File: src/rtl/fetch_queue.sv
// fetch_queue: sequential instruction fetch with an in-order response FIFO and redirect flush.
// Define FETCHQ_BYPASS_EN to forward a kept response straight to decode when the FIFO is empty.
module fetch_queue #(
    parameter int          DEPTH    = 4,
    parameter logic [63:0] RESET_PC = 64'h0
) (
    input  logic        clk,
    input  logic        rst,
    output logic        imem_req_valid,
    input  logic        imem_req_ready,
    output logic [63:0] imem_req_addr,
    input  logic        imem_rsp_valid,
    input  logic [31:0] imem_rsp_data,
    input  logic        redirect_valid,
    input  logic [63:0] redirect_pc,
    output logic        inst_valid,
    input  logic        inst_ready,
    output logic [31:0] inst_data,
    output logic [63:0] inst_pc
);
    localparam int CW = $clog2(DEPTH + 1);
    localparam int AW = $clog2(DEPTH);
    logic [63:0]   fetch_pc, rsp_pc, new_pc;
    logic [CW-1:0] outstanding, discard, count;
    logic [AW-1:0] rd_ptr, wr_ptr;
    logic [63:0]   mem_pc   [DEPTH];
    logic [31:0]   mem_data [DEPTH];
    logic [CW:0]   credit;
    logic          req_fire, rsp_keep, fifo_empty, push, pop;
    assign new_pc = {redirect_pc[63:2], 2'b00};
    // Buffered entries plus kept responses still in flight must fit in the FIFO.
    assign credit = {1'b0, count} + {1'b0, outstanding} - {1'b0, discard};
    assign imem_req_valid = (credit < (CW+1)'(DEPTH)) && !redirect_valid;
    assign imem_req_addr = fetch_pc;
    assign req_fire = imem_req_valid && imem_req_ready;
    assign rsp_keep = imem_rsp_valid && (discard == '0) && !redirect_valid;
    assign fifo_empty = (count == '0);
    assign pop = !fifo_empty && inst_ready && !redirect_valid;
`ifdef FETCHQ_BYPASS_EN
    logic bypass;
    assign bypass = fifo_empty && rsp_keep;
    assign push = rsp_keep && !(bypass && inst_ready);
    assign inst_valid = !fifo_empty || bypass;
    assign inst_data = !fifo_empty ? mem_data[rd_ptr] : bypass ? imem_rsp_data : '0;
    assign inst_pc = !fifo_empty ? mem_pc[rd_ptr] : bypass ? rsp_pc : '0;
`else
    assign push = rsp_keep;
    assign inst_valid = !fifo_empty;
    assign inst_data = fifo_empty ? '0 : mem_data[rd_ptr];
    assign inst_pc = fifo_empty ? '0 : mem_pc[rd_ptr];
`endif
    always_ff @(posedge clk or negedge rst) begin
        if (!rst) begin
            fetch_pc    <= RESET_PC;
            rsp_pc      <= RESET_PC;
            outstanding <= '0;
            discard     <= '0;
            count       <= '0;
            rd_ptr      <= '0;
            wr_ptr      <= '0;
        end else begin
            outstanding <= outstanding + CW'(req_fire) - CW'(imem_rsp_valid);
            if (redirect_valid) begin
                fetch_pc <= new_pc;
                rsp_pc   <= new_pc;
                discard  <= outstanding - CW'(imem_rsp_valid);
                count    <= '0;
                rd_ptr   <= '0;
                wr_ptr   <= '0;
            end else begin
                if (req_fire) fetch_pc <= fetch_pc + 64'd4;
                if (rsp_keep) rsp_pc <= rsp_pc + 64'd4;
                if (imem_rsp_valid && discard != '0) discard <= discard - CW'(1);
                count <= count + CW'(push) - CW'(pop);
                if (push) wr_ptr <= wr_ptr + AW'(1);
                if (pop) rd_ptr <= rd_ptr + AW'(1);
            end
        end
    end
    always_ff @(posedge clk) begin
        if (push) begin
            mem_pc[wr_ptr]   <= rsp_pc;
            mem_data[wr_ptr] <= imem_rsp_data;
        end
    end
endmodule

File: config.mk
export PLATFORM = asap7
export DESIGN_NAME = fetch_queue
export DESIGN_NICKNAME = d
export VERILOG_FILES = /design/src/rtl/fetch_queue.sv
export SDC_FILE = /design/constraint.sdc
export NUM_CORES = 1
export LEC_CHECK = 0
export ABC_AREA = 1
export BUFFER_PORTS_ARGS = -buffer_cell BUFx2_ASAP7_75t_R
export CAP_MARGIN = 20
export CORE_ASPECT_RATIO = 0.5
export CORE_UTILIZATION = 62
export CORNER = TC
export CTS_BUF_LIST = BUFx8_ASAP7_75t_R
export CTS_CLUSTER_SIZE = 10
export DETAILED_ROUTE_END_ITERATION = 6
export PLACE_DENSITY = 0.84
export RECOVER_POWER = 50
export SLEW_MARGIN = 5
export SYNTH_ARGS = -nofsm -noshare
export SYNTH_HDL_FRONTEND = slang
export SYNTH_SLANG_ARGS = --single-unit
export TNS_END_PERCENT = 50
File: constraint.sdc
# times in ps, capacitances in fF
create_clock -name clk -period 501 [get_ports clk]
set_input_delay 100.2 -clock clk [delete_from_list [all_inputs] [get_ports clk]]
set_output_delay 100.2 -clock clk [all_outputs]
set_load 5 [all_outputs]
; Yosys cells after proc, flatten, opt, wreduce, memory -nomap -nowiden
; Memories as Yosys holds them, arrays and structs flattened.
; Cells that the tools add are included.
[word_totals]
reg_bits = 141
inputBits = 102
elab_cells = 53
ram_bits = 384
mem_count = 2
out_inout_bits = 162
[op_classes]
n_lt_le_gt_ge = 1
n_reduce_logical = 16
add_sub_neg = 12
mux = 15
[memory_table]
columns = name, depth, width, rd, rd_clocked_by_memory_dff, write_ports, line_no
row1 = mem_pc, 4, 64, 1, 0, 1, 26  ; logic [63:0] mem_pc [DEPTH];
row2 = mem_data, 4, 32, 1, 0, 1, 27  ; logic [31:0] mem_data [DEPTH];
[op_table]
columns = op, n
row1 = 64-bit two-way mux, 5
row2 = "64-bit by 3-bit adder with 64-bit output, second input constant", 2
row3 = 32-bit two-way mux, 1
row4 = 3-bit two-way mux, 3
row5 = 3-bit by 1-bit subtractor with 3-bit output, 3
row6 = 2-bit two-way mux, 4
row7 = 2-bit nonzero test, 4
row8 = 1-bit logical AND, 7
row9 = 3-bit by 1-bit adder with 3-bit output, 2
row10 = 3-bit zero test, 2
row11 = "2-bit by 1-bit adder with 2-bit output, second input constant", 2
row12 = 3-bit by 3-bit adder with 4-bit output, 1
row13 = "4-bit by 3-bit less-than comparator with 1-bit output, second input constant", 1
row14 = 4-bit by 3-bit subtractor with 4-bit output, 1
row15 = 3-bit nonzero test, 1
row16 = "3-bit by 1-bit subtractor with 3-bit output, second input constant", 1
row17 = 1-bit zero test, 2
row18 = 1-bit two-way mux, 2

; Logic depth before layout (Yosys ltp)
; Gate-level depths: netlist of the first run.
[logic_depth]
word_depth = 7
ltp_mapped = 13
mapped_depth_nobuf = 11

; Worst setup path before layout of the first run
; OpenSTA, ideal clock, no wires.
[synth_timing]
path_kind = reg-to-reg
start = register discard[1]
end = register fetch_pc[34] (netlist: imem_req_addr[34])
period_less_slack_ps = 448.2
n_path_buf = 3
slack_ps = 52.8
setup_time_ps = 26.7
path_stages_with_launch = 13
arrival_time_ps = 421.5
t_required_ps = 474.3
path_cell_list = DFFASRHQNx1 -> INVx1 -> FAx1 -> OA21x2 -> FAx1 -> XOR2x2 -> AND3x1 -> BUFx3 -> AND2x4 -> INVx1 -> BUFx3 -> BUFx3 -> OAI21x1
[synth_between]
elab_chain_cells = 5
[synth_lines]
columns = item, line_no
row1 = from (decl), 24  ; logic [CW-1:0] outstanding, discard, count;
row2 = from (signal assigned), 66  ; discard <= outstanding - CW'(imem_rsp_valid);
row3 = from (signal assigned), 73  ; if (imem_rsp_valid && discard != '0) discard <= discard - CW'(1);
row4 = 4-bit by 3-bit subtractor with 4-bit output, 32  ; assign credit = {1'b0, count} + {1'b0, outstanding} - {1'b0, discard};
row5 = 4-bit by 3-bit less-than comparator with 1-bit output, 33  ; assign imem_req_valid = (credit < (CW+1)'(DEPTH)) && !redirect_valid;
row6 = 1-bit logical AND, 33
row7 = named net imem_req_valid, 9  ; output logic imem_req_valid,
row8 = 1-bit logical AND, 35  ; assign req_fire = imem_req_valid && imem_req_ready;
row9 = 2-bit nonzero test (no line), --
row10 = to (signal assigned), 64  ; fetch_pc <= new_pc;
row11 = to (signal assigned), 71  ; if (req_fire) fetch_pc <= fetch_pc + 64'd4;
row12 = to (decl), 23  ; logic [63:0] fetch_pc, rsp_pc, new_pc;
; The timed path passes the listed nets, and every way through them passes these cells.
; A chain may end at the register's enable or synchronous reset.

; Final worst setup path of the first run
[layout_timing]
start = register rd_ptr[0]
end = output inst_data[14]
[layout_between]
elab_chain_cells = 2
[layout_lines]
columns = item, line_no
row1 = from (decl), 25  ; logic [AW-1:0] rd_ptr, wr_ptr;
row2 = from (signal assigned), 76  ; if (pop) rd_ptr <= rd_ptr + AW'(1);
row3 = memory read 4 x 32 bit, --
row4 = 32-bit two-way mux, 49  ; assign inst_data = fifo_empty ? '0 : mem_data[rd_ptr];
row5 = to (decl), 18  ; output logic [31:0] inst_data,
; Every way passes these cells.

==> summary.md, run 1 <==
| Metric | Value |
|---|---|
| Status | `finished with violations` |
| Failing checks | `slew limit, setup timing` |
| Initial DRC count | `743` |
| Seq/Total Area, Yosys | `42.53%` |
| Vias | `27440` |
| Psw | `2.008 mW` |
| WL per Instance | `2.457 um` |
| Overflow after GRT | `0` |
| Tot GR Track Use | `13.50%` |
| Sequential share of power | `38.6%` |
| RSZ-0062 raised after global routing | `false` |
| CP dominant cell by count | `AO21x1` |
| Syn_area_per_cell | `0.1311 sq um` |
| Worst Hold Class | `in -> async` |
| Max incr delay on CP | `82 ps` |
| H-tree Lvls | `2` |
| Crit path max-delay family | `buffers and inverters` |
| Slew Limit Fails | `133` |
| Worst Max-Slew Pin Slew | `356.0 ps` |
| Arrival @ worst endpoint | `408 ps` |
| Yosys Warn Count | `1` |
| TritonCTS clock tree | `built` |
| I/O pin cnt | `264` |
| DIE AREA | `721.8 sq um` |
| Startpoint Class | `flop` |
| Tot Pwr | `5.066 mW` |
| Area growth syn-to-layout | `7.898%` |
| Critical Path RT | `401 ps` |
| Longest Clk Path Bufs | `3` |
| Clock Root Buffer | `BUFx8` |
| Hold_ws | `15.78 ps` |
| Worst skew pair latency | `91 ps` |
| Worst-path cell chain | `BUFx24 > AO21x1 > AO21x1 > AOI21x1 > BUFx2` |
| Worst path bufs/invs | `2` |
| Final Critical Period | `507.8 ps` |
| Vias in the first global route | `24500` |
| Stages on worst setup path | `5` |
| Clock slew at reported path FFs | `17 ps` |
| Final worst setup slack | `-6.798 ps` |
| Most common cell in the netlist | `AO21x1` |
| Internal power | `3.058 mW` |
| Setup Crit Path Kind | `reg -> out` |
| Synth area leaders | `DFFHQNx1 29%, AO21x1 19%, DFFASRHQNx1 14%, NOR2x1 11%, AOI21x1 4.0%` |
| Fin. Hold Viols | `0` |
| PortBufs | `257` |
| R2R depth | `8` |
| Cell Area, Synth | `379.9 sq um` |
| Fill cells | `3142` |
| Post-synthesis cell type count | `43` |
| Leakage Power | `326.9 nW` |
| GPL Wtd Cong | `0.6140` |
| # rows | `64` |
| Synth area leader | `DFFHQNx1` |
| Pwr Density | `12360 nW/um^2` |
| 1st-pass router iterations | `4` |
| Final non-filler cell total | `3373` |
| Total CTS buffers | `57` |
| Placed cell count | `3288` |
| Switching fraction of total power | `39.63%` |
| Die Y | `19.50 um` |
| Final cycle utilization of the critical path | `101.4%` |
| Hpwl dp | `5.515 mm` |
| Synth async-reset ratio | `26.71%` |
| Fmax | `1969 MHz` |
| Seq cells post-synth | `513` |
| Peak supply drop | `8.330 mV` |
| First-pass GRT wire length | `12.74 mm` |
| Clock power share | `16.1%` |
| Core Box Area | `603.7 sq um` |
| Worst slew margin | `-11.24%` |
| Final net count | `3297` |
| CTS sink cnt | `513` |
| Setup Skew | `7.741 ps` |
| Count of final setup violators | `15` |
| Share of layout cells above drive strength 1 | `17.56%` |
| Starting density of the core | `62.93%` |
| Fin area | `409.9 sq um` |
| Die X | `37.01 um` |
| Total Wirelength | `8.286 mm` |
| N_diodes | `0` |
| Post-DP Area | `399.4 sq um` |
| Max FO, Critical Path | `189` |
| Post-synth top area share | `28.86%` |
| Mapped Cells | `2899` |
| Slowest-stage cell, CP | `DFFASRHQNx1` |
| Logic pwr share | `45.3%` |
| Top post-synthesis cells by count | `831 x AO21x1, 470 x NOR2x1, 376 x DFFHQNx1` |
| # DRC | `0` |
| CP endpoint kind | `output pin` |
| Via density | `8.135` |
| ANT nets after route | `0` |
| Max cap viols | `0` |
| Largest net degree at the start of global routing | `190` |
| Primary FF master, synth | `DFFHQNx1` |
[cells by family after synthesis]
| logic type | count (synthesis) | share of synthesized area, % |
|---|---|---|
| xor+xnor | 45 | 1.915 |
| compound gates | 1159 | 29.34 |
| flops | 513 | 42.53 |
| buf+inv | 372 | 6.071 |
| simple gates | 803 | 19.86 |
| fa+ha+maj | 5 | 0.2686 |
| other cells | 2 | 0.02302 |
[cell type report]
cell class                      count  area, sq um  area share [%]
Tie cell                          141        6.167           1.504
Inverter                          173        7.771           1.896
Sequential cell                   513        161.6           39.41
Tap cell                          161        4.695           1.145
Timing Repair Buffer              292        23.52           5.737
Multi-Input combinational cell   2012        194.8           47.52
Clock inverter                     22        1.079          0.2632
Clock buffer                       59        10.32           2.518
[registers in the layout, indices dropped and copies added, names as in the netlist]
| name | flops |
|---|---|
| rd_ptr | 2 |
| discard | 3 |
| mem_data | 128 |
| wr_ptr | 2 |
| imem_req_addr | 62 |
| outstanding | 3 |
| count | 3 |
| rsp_pc | 62 |
| mem_pc | 248 |
[metal layers]
metal	wire, um	track usage (%)	up-vias
M1	-	-	10200
M2	2908	34.34	14760
M3	3844	25.68	2168
M4	1251	3.554	311
M5	281	2.737	0
M6	0	0	0
M7	0	0	-
[final timing paths]
check | start | endpoint | slack [ps]
setup / recovery | rd_ptr[0] | inst_data[14] | -7
hold / removal | rst | imem_req_addr[8] | 16
setup reg to reg | discard[2] | mem_data[1][9] | -4
hold reg to reg | rsp_pc[33] | rsp_pc[33] | 69
max in group asynchronous | rst | rsp_pc[63] | 121
min in group clk | redirect_pc[11] | imem_req_addr[11] | 30
[power by group through the flow]
| stage | registers, mW | clock network [mW] | logic, mW |
|---|---|---|---|
| 4_1_cts | 1.95 | 0.817 | 2.29 |
| 3_3_place_gp | 1.98 | 0 | 2.26 |
| 5_1_grt | 1.97 | 0.860 | 2.38 |
| 6_report | 1.95 | 0.816 | 2.29 |
| 3_5_place_dp | 1.99 | 0 | 2.28 |
| 2_1_floorplan | 1.96 | 0 | 1.88 |
[per-stage QoR]
stage               worst slack [ps]  setup TNS (ps)  util, %
global route                 0.06334               0    67.90
global placement               17.80               0    66.15
detailed placement             14.73               0    66.15
finish                        -6.798          -35.83    67.90
floorplan                      52.79               0        -
CTS                           0.3961               0    68.07
[cell usage in the layout (no fill, tap or decap), types with 3 or more instances in the layout]
cell / n
AO21x1: 831
NOR2x1: 474
DFFHQNx1: 376
BUFx2: 261
INVx1: 184
DFFASRHQNx1: 137
TIEHIx1: 137
AOI21x1: 130
NAND2x1: 95
OAI21x1: 87
AND2x2: 64
BUFx8: 59
AND3x1: 57
OA21x2: 53
XOR2x2: 41
AO221x1: 27
OR4x1: 23
OR3x1: 17
AND4x1: 17
BUFx3: 14
NAND2x2: 13
AOI22x1: 13
NAND3x1: 12
BUFx6f: 12
NOR2x2: 10
AO22x1: 7
AO32x1: 7
INVx2: 6
FAx1: 5
NAND3x2: 4
XOR2x1: 4
TIELOx1: 4
AND2x4: 3
NOR3x2: 3
AND4x2: 3
NOR3x1: 3
BUFx24: 3
[what timing repair did]
action                                 CTS  global route
hold buffers                             1             0
cloned                                   0             0
endpoints found under the hold margin    1             0
pin swaps                                0             8
setup endpoints to repair                1            49
setup buffers                            1             0
resized for setup                        1             2
Note: power is estimated with default switching activity, not from simulation.
==> run 2: changes to the inputs <==
--- a/config.mk
+++ b/config.mk
@@ -9,13 +9,14 @@
 export BUFFER_PORTS_ARGS = -buffer_cell BUFx2_ASAP7_75t_R
 export CAP_MARGIN = 20
 export CORE_ASPECT_RATIO = 0.5
-export CORE_UTILIZATION = 62
+export CORE_UTILIZATION = 65
 export CORNER = TC
 export CTS_BUF_LIST = BUFx8_ASAP7_75t_R
 export CTS_CLUSTER_SIZE = 10
 export DETAILED_ROUTE_END_ITERATION = 6
-export PLACE_DENSITY = 0.84
+export PLACE_DENSITY = 0.88
 export RECOVER_POWER = 50
+export REMOVE_ABC_BUFFERS = 1
 export SLEW_MARGIN = 5
 export SYNTH_ARGS = -nofsm -noshare
 export SYNTH_HDL_FRONTEND = slang
==> constraint.sdc (replaced) <==
# times in ps, capacitances in fF
create_clock -name clk -period 620 [get_ports clk]
set_input_delay 124 -clock clk [delete_from_list [all_inputs] [get_ports clk]]
set_output_delay 124 -clock clk [all_outputs]
set_load 5 [all_outputs]
==> run 2 against run 1 <==
Sequential cell count unchanged. Sequential share of layout area is 0.10 points higher. Critical path depth increased by 6. Non-clock buffer count grew 2. Via count rose by 1.2%. Clock power fell by 19%. Critical endpoint is now imem_req_addr[38]. Wire length grew 2.2%. Die area shrank 4.3%. The flow finishes with violations (capacitance limit, slew limit). Hold slack gained 38 ps. Core utilization up 2.5 points. Sequential power is 19% lower. Global-route usage rose by 0.95 points.
==> summary.md, run 2 (synthesis results as in run 1) <==
| Metric | Value |
|---|---|
| Status | `finished with violations` |
| Failing checks | `capacitance limit, slew limit` |
| Fin. Hold Viols | `0 (unchanged)` |
| Count of final setup violators | `0 (-15)` |
| Final net count | `3299 (+0.061%)` |
| Share of layout cells above drive strength 1 | `17.54% (about the same)` |
| Max reg flops | `248 (unchanged)` |
| Switching fraction of total power | `39.91% (+0.28 points)` |
| Die Y | `19.10 um (-2.1%)` |
| CTS sink cnt | `513 (unchanged)` |
| N_diodes | `0 (unchanged)` |
| R2R depth | `11 (+3)` |
| Total CTS buffers | `57 (unchanged)` |
| First-pass GRT wire length | `13.04 mm (+2.4%)` |
| Max FO, Critical Path | `33 (-83%)` |
| Hpwl dp | `5.651 mm (+2.5%)` |
| GRT M2 Usage | `34.07% (-0.27 points)` |
| Sequential share of power | `38.6% (about the same)` |
| Max incr delay on CP | `93 ps (+11 ps)` |
| Top Registers | `mem_pc (248), mem_data (128)` |
| Slowest-stage cell, CP | `INVx2` |
| GPL Wtd Cong | `0.6011 (-2.1%)` |
| PortBufs | `257 (unchanged)` |
| Max cap viols | `1 (+1)` |
| Post_cts resized | `0 (-1)` |
| Vias in the first global route | `25140 (+2.6%)` |
| WL per Instance | `2.510 um (+2.2%)` |
| Startpoint Class | `flop` |
| Clock slew at reported path FFs | `17 ps (about the same)` |
| Setup Crit Path Kind | `reg -> reg` |
| Fill cells | `2926 (-6.9%)` |
| Final Critical Period | `587.9 ps` |
| ANT nets after route | `0 (unchanged)` |
| Leakage Power | `324.0 nW (-0.88%)` |
| Worst reg2reg setup slack | `32 ps (+36 ps)` |
| Setup TNS | `0 ps (+35.83 ps)` |
| Peak supply drop | `6.343 mV (-24%)` |
| Tot GR Track Use | `14.45% (+0.95 points)` |
| DIE AREA | `691.1 sq um (-4.3%)` |
| Worst Max-Slew Pin Slew | `494.1 ps (+138.1 ps)` |
| Min-delay src | `redirect_pc[4]` |
| Worst skew pair latency | `92 ps (about the same)` |
| Fmax | `1701 MHz` |
| Arrival @ worst endpoint | `667 ps (+259 ps)` |
| Hold-fix buffers, CTS | `0 (-1)` |
| Initial DRC count | `647 (-13%)` |
| Total Wirelength | `8.466 mm (+2.2%)` |
| Internal power | `2.461 mW (-20%)` |
| Pwr Density | `10020 nW/um^2 (-19%)` |
| Post-DP Area | `398.9 sq um (-0.12%)` |
| Setup Skew | `7.347 ps (-0.3945 ps)` |
| Hold Path Sink | `rsp_pc[4]` |
| Longest Clk Path Bufs | `3 (unchanged)` |
| Slew Limit Fails | `374 (+180%)` |
| RR Endpoint | `imem_req_addr[38]` |
| Critical Path RT | `699 ps (+298 ps)` |
| Overflow after GRT | `0 (unchanged)` |
| CP endpoint kind | `flop` |
| Commonest non-fill, non-tap cell in the layout | `AO21x1` |
| M4 usage | `3.596% (+0.043 points)` |
| Crit Reg-Reg Startpoint | `discard[1]` |
| Logic pwr share | `45.3% (about the same)` |
| Area growth syn-to-layout | `7.625%` |
| Starting density of the core | `65.45% (+2.5 points)` |
| I/O pin cnt | `264 (unchanged)` |
| Most frequent cells in the layout | `831 x AO21x1, 473 x NOR2x1, 376 x DFFHQNx1, 274 x BUFx2, 186 x INVx1` |
| Largest net degree at the start of global routing | `190 (unchanged)` |
| Vias | `27780 (+1.2%)` |
| H-tree Lvls | `2 (unchanged)` |
| M3 usage | `29.93% (+4.2 points)` |
| # rows | `63 (-1.6%)` |
| Setup bufs post-CTS | `0 (-1)` |
| Via density | `8.235 (+1.2%)` |
| Pre-CTS worst setup slack | `51.93 ps (+37.21 ps)` |
| Fin area | `408.9 sq um (-0.25%)` |
| Worst-path cell chain | `INVx1 > FAx1 > OA21x2 > FAx1 > XOR2x2 > AND3x1 > AND2x4 > NOR2x2 > INVx2 > OA21x2 > OAI21x1` |
| TritonCTS clock tree | `built` |
| Core Box Area | `580.5 sq um (-3.8%)` |
| Most flops, register | `mem_pc` |
| # DRC | `0 (unchanged)` |
| GR peak layer | `M2` |
| Die X | `36.19 um (-2.2%)` |
| Final cycle utilization of the critical path | `94.82%` |
| Psw | `1.635 mW (-19%)` |
| 1st-pass router iterations | `6 (+2)` |
| Tot Pwr | `4.096 mW (-19%)` |
| Hold depth | `2` |
| Worst slew margin | `-54.39% (-43 points)` |
| Final worst setup slack | `32.10 ps (+38.90 ps)` |
| Clock power share | `16.1% (about the same)` |
| RSZ-0062 raised after global routing | `false` |
| Worst Hold Class | `in -> reg` |
| Clock Root Buffer | `BUFx8` |
[run 2: cell types whose count changed in the layout (fill, tap and decap cells not counted), moves of 3 or more]
cell    previous run  this run
BUFx6f            12         5
BUFx2            261       274
BUFx24             3         0
BUFx3             14        10
BUFx10             0         5
[run 2: power by group through the flow]
stage | Sequential [mW] | Clock (mW) | Combinational, mW
after floorplan | 1.61 | 0 | 1.39
after global placement | 1.60 | 0 | 1.83
after detailed placement | 1.61 | 0 | 1.85
after CTS | 1.58 | 0.657 | 1.85
after global routing | 1.60 | 0.691 | 1.92
final | 1.58 | 0.660 | 1.85
[run 2: worst max path at each step]
stage	slack, ps	from	to
detailed placement	52	discard[1]	imem_req_addr[38]
global route	19	discard[1]	imem_req_addr[38]
global placement	59	discard[1]	imem_req_addr[63]
floorplan	-946	rd_ptr[0]	inst_data[31]
finish	32	discard[1]	imem_req_addr[38]
CTS	45	discard[1]	imem_req_addr[38]
[run 2: worst max-delay path: cells and delay by family, from the launching register on]
kind	cells	cell delay, ps
AOI/OAI and AO/OA	3	91
buffers and inverters	2	125
adders and majority gates	2	75
xor gates and xnor gates	1	38
and+or+nand+nor	3	148
DFF	1	77
[run 2: through the flow]
stage,util [%],hold WS [ps],cells
2_1_floorplan,-,62.31,2839
3_3_place_gp,68.71,65.66,3291
3_5_place_dp,68.71,64.86,3291
4_1_cts,70.67,49.63,3373
5_1_grt,70.44,50.20,3373
6_report,70.44,53.72,3373
[run 2: layout make-up]
cell class	count	area (sq um)	share of cell area (%)
repair buffers	294	22.60	5.527
clock inverters	24	1.196	0.2924
multi-input cells	2012	194.8	47.65
inverters	173	7.771	1.900
tie cells	141	6.167	1.508
well taps	158	4.607	1.127
clock buffers	58	10.15	2.482
flip-flops and latches	513	161.6	39.51
[run 2: routing by layer]
metal  part of all wire, %  wire, um  vias to the layer above
M7                       0         0                        -
M6                       0         0                        0
M5                     3.5       295                        0
M4                      15      1234                      371
M3                      49      4129                     2329
M2                      33      2807                    14870
M1                       -         -                    10210
